$ cat src/rtl/key_debounce.sv
// Synchronising debouncer for NUM_KEYS mechanical keys with press/release strobes.
// Optional auto-repeat of key_press while held: define KEY_REPEAT_EN.
module key_debounce #(
  parameter int NUM_KEYS       = 4,
  parameter int DB_CYCLES      = 1000000,
  parameter int CNT_W          = 20,
  parameter bit KEY_ACTIVE_LOW = 1'b1
`ifdef KEY_REPEAT_EN
  ,
  parameter int REPEAT_DELAY   = 25000000,
  parameter int REPEAT_PERIOD  = 5000000
`endif
) (
  input  logic                clk,
  input  logic                rst,
  input  logic [NUM_KEYS-1:0] key_raw,
  output logic [NUM_KEYS-1:0] key_level,
  output logic [NUM_KEYS-1:0] key_press,
  output logic [NUM_KEYS-1:0] key_release
);

  // Synchronisers reset to the released pad level so reset exit never looks like an edge.
  localparam logic [NUM_KEYS-1:0] REL_RAW = KEY_ACTIVE_LOW ? {NUM_KEYS{1'b1}} : {NUM_KEYS{1'b0}};
  localparam logic [CNT_W-1:0]    DB_LAST = CNT_W'(DB_CYCLES - 1);

`ifdef KEY_REPEAT_EN
  localparam int HOLD_MAX = (REPEAT_DELAY > REPEAT_PERIOD) ? REPEAT_DELAY : REPEAT_PERIOD;
  localparam int HOLD_W   = $clog2(HOLD_MAX + 1);
  localparam logic [HOLD_W-1:0] DLY_LAST = HOLD_W'(REPEAT_DELAY - 1);
  localparam logic [HOLD_W-1:0] PER_LAST = HOLD_W'(REPEAT_PERIOD - 1);

  logic [HOLD_W-1:0]   hold_q [NUM_KEYS];
  logic [HOLD_W-1:0]   hold_d [NUM_KEYS];
  logic [NUM_KEYS-1:0] rep_q;
  logic [NUM_KEYS-1:0] rep_d;
`endif

  logic [NUM_KEYS-1:0] sync1_q;
  logic [NUM_KEYS-1:0] sync2_q;
  logic [NUM_KEYS-1:0] s_s;
  logic [CNT_W-1:0]    cnt_q [NUM_KEYS];
  logic [CNT_W-1:0]    cnt_d [NUM_KEYS];
  logic [NUM_KEYS-1:0] level_q;
  logic [NUM_KEYS-1:0] level_d;
  logic [NUM_KEYS-1:0] press_q;
  logic [NUM_KEYS-1:0] press_d;
  logic [NUM_KEYS-1:0] release_q;
  logic [NUM_KEYS-1:0] release_d;

  assign s_s = KEY_ACTIVE_LOW ? ~sync2_q : sync2_q;

  // Per-key qualification: count consecutive cycles the input disagrees with the level.
  always_comb begin
    level_d   = level_q;
    press_d   = {NUM_KEYS{1'b0}};
    release_d = {NUM_KEYS{1'b0}};
`ifdef KEY_REPEAT_EN
    rep_d     = rep_q;
`endif
    for (int k = 0; k < NUM_KEYS; k++) begin
      cnt_d[k] = cnt_q[k];
      if (s_s[k] == level_q[k]) begin
        cnt_d[k] = {CNT_W{1'b0}};
      end else if (cnt_q[k] == DB_LAST) begin
        level_d[k]   = s_s[k];
        cnt_d[k]     = {CNT_W{1'b0}};
        press_d[k]   = s_s[k];
        release_d[k] = ~s_s[k];
      end else begin
        cnt_d[k] = cnt_q[k] + CNT_W'(1);
      end
`ifdef KEY_REPEAT_EN
      // Hold timer restarts at every accepted press and is idle while released.
      hold_d[k] = hold_q[k];
      if (!level_q[k] || press_d[k] || release_d[k]) begin
        hold_d[k] = {HOLD_W{1'b0}};
        rep_d[k]  = 1'b0;
      end else if (hold_q[k] == (rep_q[k] ? PER_LAST : DLY_LAST)) begin
        press_d[k] = 1'b1;
        hold_d[k]  = {HOLD_W{1'b0}};
        rep_d[k]   = 1'b1;
      end else begin
        hold_d[k] = hold_q[k] + HOLD_W'(1);
      end
`endif
    end
  end

  // State and registered strobes.
  always_ff @(posedge clk or posedge rst) begin
    if (rst) begin
      sync1_q   <= REL_RAW;
      sync2_q   <= REL_RAW;
      level_q   <= {NUM_KEYS{1'b0}};
      press_q   <= {NUM_KEYS{1'b0}};
      release_q <= {NUM_KEYS{1'b0}};
      for (int k = 0; k < NUM_KEYS; k++) begin
        cnt_q[k] <= {CNT_W{1'b0}};
      end
`ifdef KEY_REPEAT_EN
      rep_q <= {NUM_KEYS{1'b0}};
      for (int k = 0; k < NUM_KEYS; k++) begin
        hold_q[k] <= {HOLD_W{1'b0}};
      end
`endif
    end else begin
      sync1_q   <= key_raw;
      sync2_q   <= sync1_q;
      level_q   <= level_d;
      press_q   <= press_d;
      release_q <= release_d;
      for (int k = 0; k < NUM_KEYS; k++) begin
        cnt_q[k] <= cnt_d[k];
      end
`ifdef KEY_REPEAT_EN
      rep_q <= rep_d;
      for (int k = 0; k < NUM_KEYS; k++) begin
        hold_q[k] <= hold_d[k];
      end
`endif
    end
  end

  assign key_level   = level_q;
  assign key_press   = press_q;
  assign key_release = release_q;

endmodule

$ cat config.mk
export PLATFORM = asap7
export DESIGN_NAME = key_debounce
export DESIGN_NICKNAME = d
export VERILOG_FILES = /design/src/rtl/key_debounce.sv
export SDC_FILE = /design/constraint.sdc
export NUM_CORES = 1
export LEC_CHECK = 0
export BUFFER_PORTS_ARGS = -buffer_cell BUFx2_ASAP7_75t_R
export CORE_MARGIN = 1.2
export CORE_UTILIZATION = 60
export CORNER = TC
export DETAILED_ROUTE_END_ITERATION = 8
export GPL_ROUTABILITY_DRIVEN = 0
export GPL_TIMING_DRIVEN = 1
export PLACE_DENSITY_LB_ADDON = 0.2
export REMOVE_ABC_BUFFERS = 1
export SYNTH_ARGS = -nofsm -noshare
export SYNTH_HDL_FRONTEND = slang
export SYNTH_SLANG_ARGS = --single-unit
$ cat constraint.sdc
# times in ps, capacitances in fF
create_clock -name clk -period 1100 [get_ports clk]
set_input_delay 110 -clock clk [delete_from_list [all_inputs] [get_ports clk]]
set_output_delay 110 -clock clk [all_outputs]
set_load 2 [all_outputs]
==> results_dict.tcl, run 1 <==
set metrics [dict create \
    cts_buffer_depth 2 \
    worstPathArrival_ps 398 \
    clock_latency_ps 72 \
    root_buffer "BUFx2" \
    drtPass1Iterations 4 \
    path_cells "OR5x1, OR5x1, OR3x1, XOR2x2, AND2x2" \
    finalSetupViolCount 0 \
    io_buffers 17 \
    synth_top_cells_by_area "DFFASRHQNx1 (56%), AND3x1 (7.8%), NAND2x1 (5.8%), OR4x1 (4.3%), XOR2x2 (4.2%)" \
    avgSynthCellArea_sq_um 0.161 \
    die_w_um 13.1 \
    grt_pass1_wl_mm 1.74 \
    p_switching_mw 0.0432 \
    path_buf_inv 0 \
    netlist_instances 424 \
    grt_overflow 0 \
    worst_path_max_delay_cell "DFFASRHQNx1" \
    nNetsFinal 547 \
    startpoint_type "flip-flop" \
    timing.fmax_mhz 2920 \
    synth-seq-cells 100 \
    cap_violations 0 \
    worst-path-max-fanout 8 \
    path_clk_slew_ps 45 \
    leakage_nw 49.1 \
    die-area_sq_um 170 \
    crit_family "simple AND/OR/NAND/NOR gates" \
    row_count 38 \
    tritoncts "built" \
    p_int_mw 0.0889 \
    syn2layout_area_growth_pct 12.8 \
    ys_seq_area_share_pct 55.7 \
    postCtsHoldBufs 0 \
    p_sw_share_pct 32.7 \
    fin_hold_ws_ps 30.1 \
    first_global_vias 3830 \
    grt_max_degree 60 \
    wl_per_cell_um 1.64 \
    worstSetupPathType "flip-flop to flip-flop" \
    drive_above_1_share_pct 19.6 \
    die_y_um 13.1 \
    power_frac_comb_pct 7.3 \
    tightest_slew_ps 212 \
    placed_area_sq_um 75.2 \
    coreArea_sq_um 109 \
    grt_usage_pct 7.91 \
    synth_area_sq_um 68.1 \
    yosys.area.top_type "DFFASRHQNx1" \
    cts_max_level 3 \
    vias_per_cell 6.76 \
    post-cts-setup-buffers 0 \
    finalSetupTns_ps 0 \
    dpl.hpwl_um 705 \
    worstSetupEndpointType "flip-flop" \
    cts_made_buffers 9 \
    hp-class "input pin to flip-flop" \
    cts_resized 0 \
    pin_count 18 \
    drc 0 \
    slew-limit-headroom_pct 33.8 \
    fin_crit_ps 342 \
    synth_top_area_share_pct 55.7 \
    slew_violations 0 \
    finClkSkew_ps 8.23 \
    seqPwrFrac_pct 48.7 \
    clkPwrFrac_pct 44.0 \
    ant_nets 0 \
    hold_violations 0 \
    totalPowerFinal_mw 0.132 \
    drt_iter0_drc 129 \
    start_util_pct 62.7 \
    routed_wl_mm 1.02 \
    fin_area_sq_um 76.8 \
    ir_worst_vdd_mv 1.27 \
    powerDensity_nw_per_um2 1720 \
    min_period_over_period_pct 31.1 \
    path_common_cell "OR5x1" \
    outcome "complete, no violations" \
    num_vias 4205 \
    ys_warn_count 1 \
    worstPathRequired_ps 1156 \
    rsz0062_at_grt "false" \
    max_stage_delay_ps 84 \
    diodes 0 \
    synth.distinct_cells 23 \
    clkSinkCount 100 \
]
[worst reg2reg max path, stage delays in order, from the launching register on]
cell	delay [ps]
DFFASRHQNx1	84
OR5x1	68
OR5x1	74
OR3x1	46
XOR2x2	38
AND2x2	19
[placed cells by master (no fill, tap or decap), types with 4 or more instances in the layout]
| cell | synthesis | final |
|---|---|---|
| AND2x2 | 27 | 27 |
| XOR2x2 | 18 | 18 |
| TIEHIx1 | 1 | 100 |
| OAI21x1 | 15 | 15 |
| INVx1 | 37 | 36 |
| OR4x1 | 29 | 29 |
| AND3x1 | 61 | 61 |
| NOR2x1 | 6 | 6 |
| OR5x1 | 9 | 9 |
| OR2x2 | 12 | 12 |
| NAND2x1 | 45 | 45 |
| XNOR2x2 | 9 | 9 |
| DFFASRHQNx1 | 100 | 100 |
| OA21x2 | 4 | 4 |
| OR3x1 | 29 | 29 |
| BUFx2 | 9 | 27 |
| AND4x1 | 5 | 5 |
[cell usage after synthesis]
cell type    instances
AND2x2              27
AND2x4               1
AND3x1              61
AND4x1               5
AND5x1               2
BUFx2                9
BUFx3                2
DFFASRHQNx1        100
INVx1               37
NAND2x1             45
NOR2x1               6
NOR3x1               1
OA21x2               4
OA31x2               1
OAI21x1             15
OR2x2               12
OR3x1               29
OR4x1               29
OR5x1                9
TIEHIx1              1
XNOR2x1              1
XNOR2x2              9
XOR2x2              18
[power by group through the flow]
| stage | clock [mW] | combinational [mW] | sequential, mW |
|---|---|---|---|
| 3_5_place_dp | 0 | 0.00955 | 0.0668 |
| 2_1_floorplan | 0 | 0.00825 | 0.0667 |
| 3_3_place_gp | 0 | 0.00949 | 0.0667 |
| 4_1_cts | 0.0587 | 0.00957 | 0.0644 |
| 6_report | 0.0581 | 0.00969 | 0.0644 |
| 5_1_grt | 0.0623 | 0.0104 | 0.0645 |
[stage by stage]
stage                     setup WS, ps  util [%]  instances
after floorplan                    597         -        512
after global placement             770      69.2        606
after detailed placement           765      69.2        606
after CTS                          758      70.7        622
after global routing               750      70.7        622
final                              758      70.7        622
[cell type report]
cell class,count,area (sq um)
Multi-Input combinational cell,275,27.7
Clock buffer,14,1.49
Tie cell,100,4.37
Timing Repair Buffer,18,1.33
Tap cell,76,2.22
Clock inverter,2,0.160
Fill cell,574,31.8
Sequential cell,100,37.9
Inverter,37,1.65
[registers in the layout, summed over array words and instances (netlist names)]
name,cells
sync2_q,4
key_level,4
key_press,4
key_release,4
cnt_q,80
sync1_q,4
[metal layers]
| layer | share of wire, % | global-route usage, % | vias up | routed length, um |
|---|---|---|---|---|
| M6 | 0 | 0 | 0 | 0 |
| M4 | 10 | 3.06 | 19 | 103 |
| M5 | 1.7 | 1.86 | 0 | 17 |
| M3 | 52 | 16.1 | 247 | 534 |
| M1 | - | - | 1571 | - |
| M2 | 36 | 17.9 | 2368 | 363 |
| M7 | 0 | 0 | - | 0 |
[cells by family (layout without fill, tap and decap cells)]
| group | after synthesis | in the layout | share of synthesized area, % |
|---|---|---|---|
| simple gates | 227 | 227 | 30.6 |
| flops | 100 | 100 | 55.7 |
| buf+inv | 48 | 71 | 3.60 |
| xor+xnor | 28 | 28 | 6.62 |
| compound gates | 20 | 20 | 3.49 |
| other cells | 1 | 100 | 0.0642 |
[final timing paths]
check | cells past startpoint | end | from | slack [ps]
max reg2reg | 5 | cnt_q[57]$_DFF_PP0_ | cnt_q[40]$_DFF_PP0_ | 758
max | 5 | cnt_q[57]$_DFF_PP0_ | cnt_q[40]$_DFF_PP0_ | 758
min in group asynchronous | 2 | cnt_q[61]$_DFF_PP0_ | rst | 55
min | 1 | sync1_q[0]$_DFF_PP1_ | key_raw[0] | 30
min reg2reg | 1 | sync2_q[0]$_DFF_PP1_ | sync1_q[0]$_DFF_PP1_ | 40
max in group asynchronous | 3 | sync1_q[1]$_DFF_PP1_ | rst | 841
Note: power is estimated with default switching activity, not from simulation.
==> run 2, diff against run 1 <==
--- a/config.mk
+++ b/config.mk
@@ -7,7 +7,7 @@
 export LEC_CHECK = 0
 export BUFFER_PORTS_ARGS = -buffer_cell BUFx2_ASAP7_75t_R
 export CORE_MARGIN = 1.2
-export CORE_UTILIZATION = 60
+export CORE_UTILIZATION = 56
 export CORNER = TC
 export DETAILED_ROUTE_END_ITERATION = 8
 export GPL_ROUTABILITY_DRIVEN = 0
==> constraint.sdc (replaced) <==
# times in ps, capacitances in fF
create_clock -name clk -period 310 [get_ports clk]
set_input_delay 31 -clock clk [delete_from_list [all_inputs] [get_ports clk]]
set_output_delay 31 -clock clk [all_outputs]
set_load 2 [all_outputs]
==> run 2 against run 1 <==
  * Non-clock buffer count grew 61
  * Largest power group unchanged
  * Critical endpoint is now cnt_q[14]$_DFF_PP0_
  * Hold slack got worse by 19 ps
  * Register-to-register slack worse by 750 ps
==> results_dict.tcl, run 2 (synthesis gave the netlist of run 1 again) <==
set metrics [dict create \
    outcome "complete, no violations" \
    slew_violations 0 \
    diodes 0 \
    worst_path_max_delay_cell "DFFASRHQNx1" \
    worstPathArrival_ps 359 \
    rr_endpoint "cnt_q[14]$_DFF_PP0_" \
    num_vias 4462 \
    coreArea_sq_um 118 \
    first_global_vias 4211 \
    finalSetupViolCount 0 \
    vias_per_cell 6.49 \
    cts_buffer_depth 2 \
    drive_above_1_share_pct 27.7 \
    drc 0 \
    finClkSkew_ps 5.10 \
    worst-path-max-fanout 8 \
    worstSetupEndpointType "flip-flop" \
    die_w_um 13.4 \
    path_clk_slew_ps 29 \
    die_y_um 13.4 \
    path_common_cell "OR4x1" \
    tritoncts "built" \
    hp-class "input pin to flip-flop" \
    regMostFlops "cnt_q" \
    cts_made_buffers 9 \
    ir_worst_vdd_mv 4.78 \
    crit_family "simple AND/OR/NAND/NOR gates" \
    leakage_nw 59.1 \
    finalSetupTns_ps 0 \
    path_cells "OR5x1, OR4x1, OR4x1, XOR2x2, AND2x2" \
    start_util_pct 57.5 \
    root_buffer "BUFx4" \
    fin_area_sq_um 82.2 \
    rr_worst_depth 5 \
    placed_area_sq_um 79.3 \
    grt_usage_pct 7.74 \
    startpoint_type "flip-flop" \
    cap_violations 0 \
    dpl.hpwl_um 791 \
    drtPass1Iterations 3 \
    min_to "sync1_q[1]$_DFF_PP1_" \
    pin_count 18 \
    grt_overflow 0 \
    syn2layout_area_growth_pct 20.7 \
    routed_wl_mm 1.08 \
    timing.fmax_mhz 3280 \
    wl_per_cell_um 1.58 \
    ant_nets 0 \
    grt_max_degree 35 \
    nNetsFinal 608 \
    r2r_setup_slack_ps 5 \
    io_buffers 17 \
    cts_resized 0 \
    row_count 40 \
    max_stage_delay_ps 67 \
    min_from "key_raw[1]" \
    pre_cts_ws_ps 8.61 \
    min_period_over_period_pct 98.4 \
    slew-limit-headroom_pct 64.7 \
    powerDensity_nw_per_um2 5950 \
    die-area_sq_um 180 \
    hold_violations 0 \
    rsz0062_at_grt "false" \
    whs_path_depth 4 \
    largest_reg_flops 80 \
    grt_pass1_wl_mm 1.87 \
    cts_max_level 3 \
    worstSetupPathType "flip-flop to flip-flop" \
    path_buf_inv 0 \
    drt_iter0_drc 64 \
    worstPathRequired_ps 364 \
    fin_crit_ps 305 \
    clkSinkCount 100 \
    final_cell_mix "DFFASRHQNx1 (100), TIEHIx1 (100), AND3x1 (61)" \
    reg2reg_from "cnt_q[4]$_DFF_PP0_" \
    clock_latency_ps 67 \
    tightest_slew_ps 113 \
    setup_slack_ps 4.94 \
]
[run 2: routing by layer]
layer	routed length (um)	vias up	part of all wire, %	global-route usage [%]
M7	0	-	0	0
M6	0	0	0	0
M5	15	0	1.4	1.70
M4	89	17	8.2	2.70
M3	566	219	52	16.0
M2	413	2532	38	17.5
M1	-	1694	-	-
[run 2: area by class of cell]
cell class / count / area [sq um]
sequential: 100 / 37.9
fill: 613 / 36.2
multi-input combinational: 275 / 27.7
timing repair buffer: 79 / 6.46
tie: 100 / 4.37
tap: 80 / 2.33
inverter: 37 / 1.65
clock buffer: 12 / 1.37
clock inverter: 4 / 0.379
[run 2: how the worst max path moves through the flow]
stage | slack, ps | to | from | cells after the start
final | 5 | cnt_q[14]$_DFF_PP0_ | cnt_q[4]$_DFF_PP0_ | 5
after floorplan | -114 | sync1_q[0]$_DFF_PP1_ | rst | 1
after CTS | 5 | cnt_q[50]$_DFF_PP0_ | cnt_q[44]$_DFF_PP0_ | 6
after global placement | 14 | cnt_q[57]$_DFF_PP0_ | cnt_q[44]$_DFF_PP0_ | 5
after global routing | 0.06 | cnt_q[14]$_DFF_PP0_ | cnt_q[4]$_DFF_PP0_ | 5
after detailed placement | 9 | cnt_q[14]$_DFF_PP0_ | cnt_q[4]$_DFF_PP0_ | 5
[run 2: tightest hold or removal path, delay by kind of cell]
kind	cells	cell delay (ps)
buffers and inverters	4	66
[run 2: report_power, final]
group          switching [mW]  internal (mW)  total, mW
registers             0.00342          0.223      0.226
logic                  0.0293         0.0166     0.0459
clock network           0.129         0.0871      0.216
[run 2: through the flow]
| stage | std cells | hold WS [ps] | util, % | power, mW |
|---|---|---|---|---|
| after floorplan | 512 | 20.6 | - | 0.266 |
| after global placement | 656 | 36.4 | 67.0 | 0.276 |
| after detailed placement | 656 | 36.5 | 67.0 | 0.277 |
| after CTS | 686 | 8.32 | 69.3 | 0.491 |
| after global routing | 687 | 6.64 | 69.4 | 0.505 |
| final | 687 | 11.5 | 69.4 | 0.489 |
[run 2: what timing repair did]
| item | CTS | global route |
|---|---|---|
| endpoints found under the setup margin | 0 | 2 |
| endpoints found under the hold margin | 35 | 0 |
| setup buffers | 0 | 1 |
| hold buffers | 14 | 0 |
==> run 3, diff against run 2 <==
--- a/config.mk
+++ b/config.mk
@@ -6,9 +6,12 @@
 export NUM_CORES = 1
 export LEC_CHECK = 0
 export BUFFER_PORTS_ARGS = -buffer_cell BUFx2_ASAP7_75t_R
+export CELL_PAD_IN_SITES_DETAIL_PLACEMENT = 1
+export CELL_PAD_IN_SITES_GLOBAL_PLACEMENT = 2
 export CORE_MARGIN = 1.2
-export CORE_UTILIZATION = 56
+export CORE_UTILIZATION = 35
 export CORNER = TC
+export CTS_CLUSTER_DIAMETER = 25
 export DETAILED_ROUTE_END_ITERATION = 8
 export GPL_ROUTABILITY_DRIVEN = 0
 export GPL_TIMING_DRIVEN = 1
==> run 3 against run 2 <==
  * Flip-flop and latch count did not move
  * Cell area up 1.8%
  * Sequential share of layout area fell by 0.84 points
  * Critical endpoint is now cnt_q[57]$_DFF_PP0_
  * Highest routed layer unchanged
==> results_dict.tcl, run 3 (synthesis gave the netlist of run 1 again) <==
set metrics [dict create \
    outcome "complete, no violations" \
    root_buffer "BUFx4" \
    leakage_nw 61.1 \
    startpoint_type "flip-flop" \
    first_global_vias 4319 \
    cts_made_buffers 9 \
    rr_endpoint "cnt_q[57]$_DFF_PP0_" \
    start_util_pct 35.6 \
    final_cell_mix "DFFASRHQNx1 (100), TIEHIx1 (100), AND3x1 (61)" \
    slew-limit-headroom_pct 66.8 \
    worstSetupPathType "flip-flop to flip-flop" \
    reg2reg_from "cnt_q[44]$_DFF_PP0_" \
    num_vias 4366 \
    totalPowerFinal_mw 0.487 \
    dpl.hpwl_um 845 \
    grt_overflow 0 \
    cts_buffer_depth 2 \
    clkSinkCount 100 \
    worst_path_max_delay_cell "OR5x2" \
    ant_nets 0 \
    largest_reg_flops 80 \
    hold_violations 0 \
    path_clk_slew_ps 28 \
    fin_hold_ws_ps 12.9 \
    final_util_pct 43.8 \
    row_count 51 \
    worstSetupEndpointType "flip-flop" \
    fin_area_sq_um 83.7 \
    ir_worst_vdd_mv 2.28 \
    powerDensity_nw_per_um2 5820 \
    whs_path_depth 4 \
    cp.depth 5 \
    finalSetupViolCount 0 \
    drt_iter0_drc 60 \
    diodes 0 \
    rr_worst_depth 5 \
    wl_per_cell_um 1.67 \
    timing.fmax_mhz 3280 \
    pre_cts_ws_ps -0.146 \
    crit_family "simple AND/OR/NAND/NOR gates" \
    tritoncts "built" \
    vias_per_cell 6.10 \
    worst-path-max-fanout 8 \
    grt_usage_pct 5.71 \
    cap_violations 0 \
    clock_latency_ps 66 \
    die_w_um 16.3 \
    pin_count 18 \
    grt_pass1_wl_mm 2.01 \
    die-area_sq_um 267 \
    routed_wl_mm 1.20 \
    cts_max_level 3 \
    path_cells "OR5x1, OR5x2, OR3x1, XOR2x2, AND2x2" \
    drive_above_1_share_pct 28.8 \
    fin_crit_ps 305 \
    die_y_um 16.3 \
    drc 0 \
    syn2layout_area_growth_pct 22.9 \
    tightest_slew_ps 106 \
    max_stage_delay_ps 71 \
    min_to "sync1_q[2]$_DFF_PP1_" \
    worstPathRequired_ps 359 \
    min_from "key_raw[2]" \
    finClkSkew_ps 4.70 \
    hp-class "input pin to flip-flop" \
    drtPass1Iterations 3 \
    regMostFlops "cnt_q" \
    min_period_over_period_pct 98.4 \
    r2r_setup_slack_ps 5 \
    slew_violations 0 \
    coreArea_sq_um 191 \
    grt_max_degree 34 \
    placed_area_sq_um 80.5 \
    worstPathArrival_ps 354 \
    setup_slack_ps 4.87 \
    path_buf_inv 0 \
    nNetsFinal 616 \
    io_buffers 17 \
]
-- run 3: changes by cell type in the layout (fill, tap and decap cells not counted), sizes merged --
cell | before | now
BUF | 91 | 101
INV | 41 | 38
-- run 3: worst register-to-register path, stage delays in order, from the launching register on --
cell	delay [ps]
DFFASRHQNx1	64
OR5x1	54
OR5x2	71
OR3x1	44
XOR2x2	37
AND2x2	19
-- run 3: worst max path at each step --
stage                        start                    to
2_1_floorplan                  rst  sync1_q[0]$_DFF_PP1_
3_3_place_gp    cnt_q[4]$_DFF_PP0_   cnt_q[14]$_DFF_PP0_
3_5_place_dp    cnt_q[3]$_DFF_PP0_   cnt_q[14]$_DFF_PP0_
4_1_cts        cnt_q[44]$_DFF_PP0_   cnt_q[57]$_DFF_PP0_
5_1_grt        cnt_q[44]$_DFF_PP0_   cnt_q[57]$_DFF_PP0_
6_report       cnt_q[44]$_DFF_PP0_   cnt_q[57]$_DFF_PP0_
-- run 3: per-stage QoR --
stage	std cells	TNS, ps
floorplan	512	-955
global placement	682	0
detailed placement	682	-0.146
CTS	711	0
global route	716	-0.00386
finish	716	0
-- run 3: final cells by class --
cell class	instances	area, sq um
timing repair buffer	87	7.39
tie	100	4.37
inverter	37	1.65
multi-input combinational	275	27.7
tap	102	2.97
sequential	100	37.9
clock inverter	1	0.0729
fill	1189	107
clock buffer	14	1.59
-- run 3: per-layer routing --
| layer | track usage, % | part of all wire [%] | wire, um | vias up |
|---|---|---|---|---|
| M7 | 0 | 0 | 0 | - |
| M2 | 12.7 | 42 | 509 | 2545 |
| M6 | 0 | 0 | 0 | 0 |
| M1 | - | - | - | 1710 |
| M3 | 11.9 | 52 | 618 | 89 |
| M5 | 1.21 | 1.6 | 19 | 0 |
| M4 | 2.00 | 4.3 | 51 | 22 |
-- run 3: power by group --
group | switching (mW) | internal [mW]
registers | 0.00328 | 0.223
logic | 0.0299 | 0.0178
clock network | 0.121 | 0.0924
total | 0.154 | 0.333
-- run 3: timing repair --
action / CTS / global route
hold buffers: 14 / 0
gates resized for setup: 1 / 1
pin swaps: 0 / 4
setup buffers: 0 / 5
hold endpoints to repair: 30 / 0
setup endpoints to repair: 2 / 7
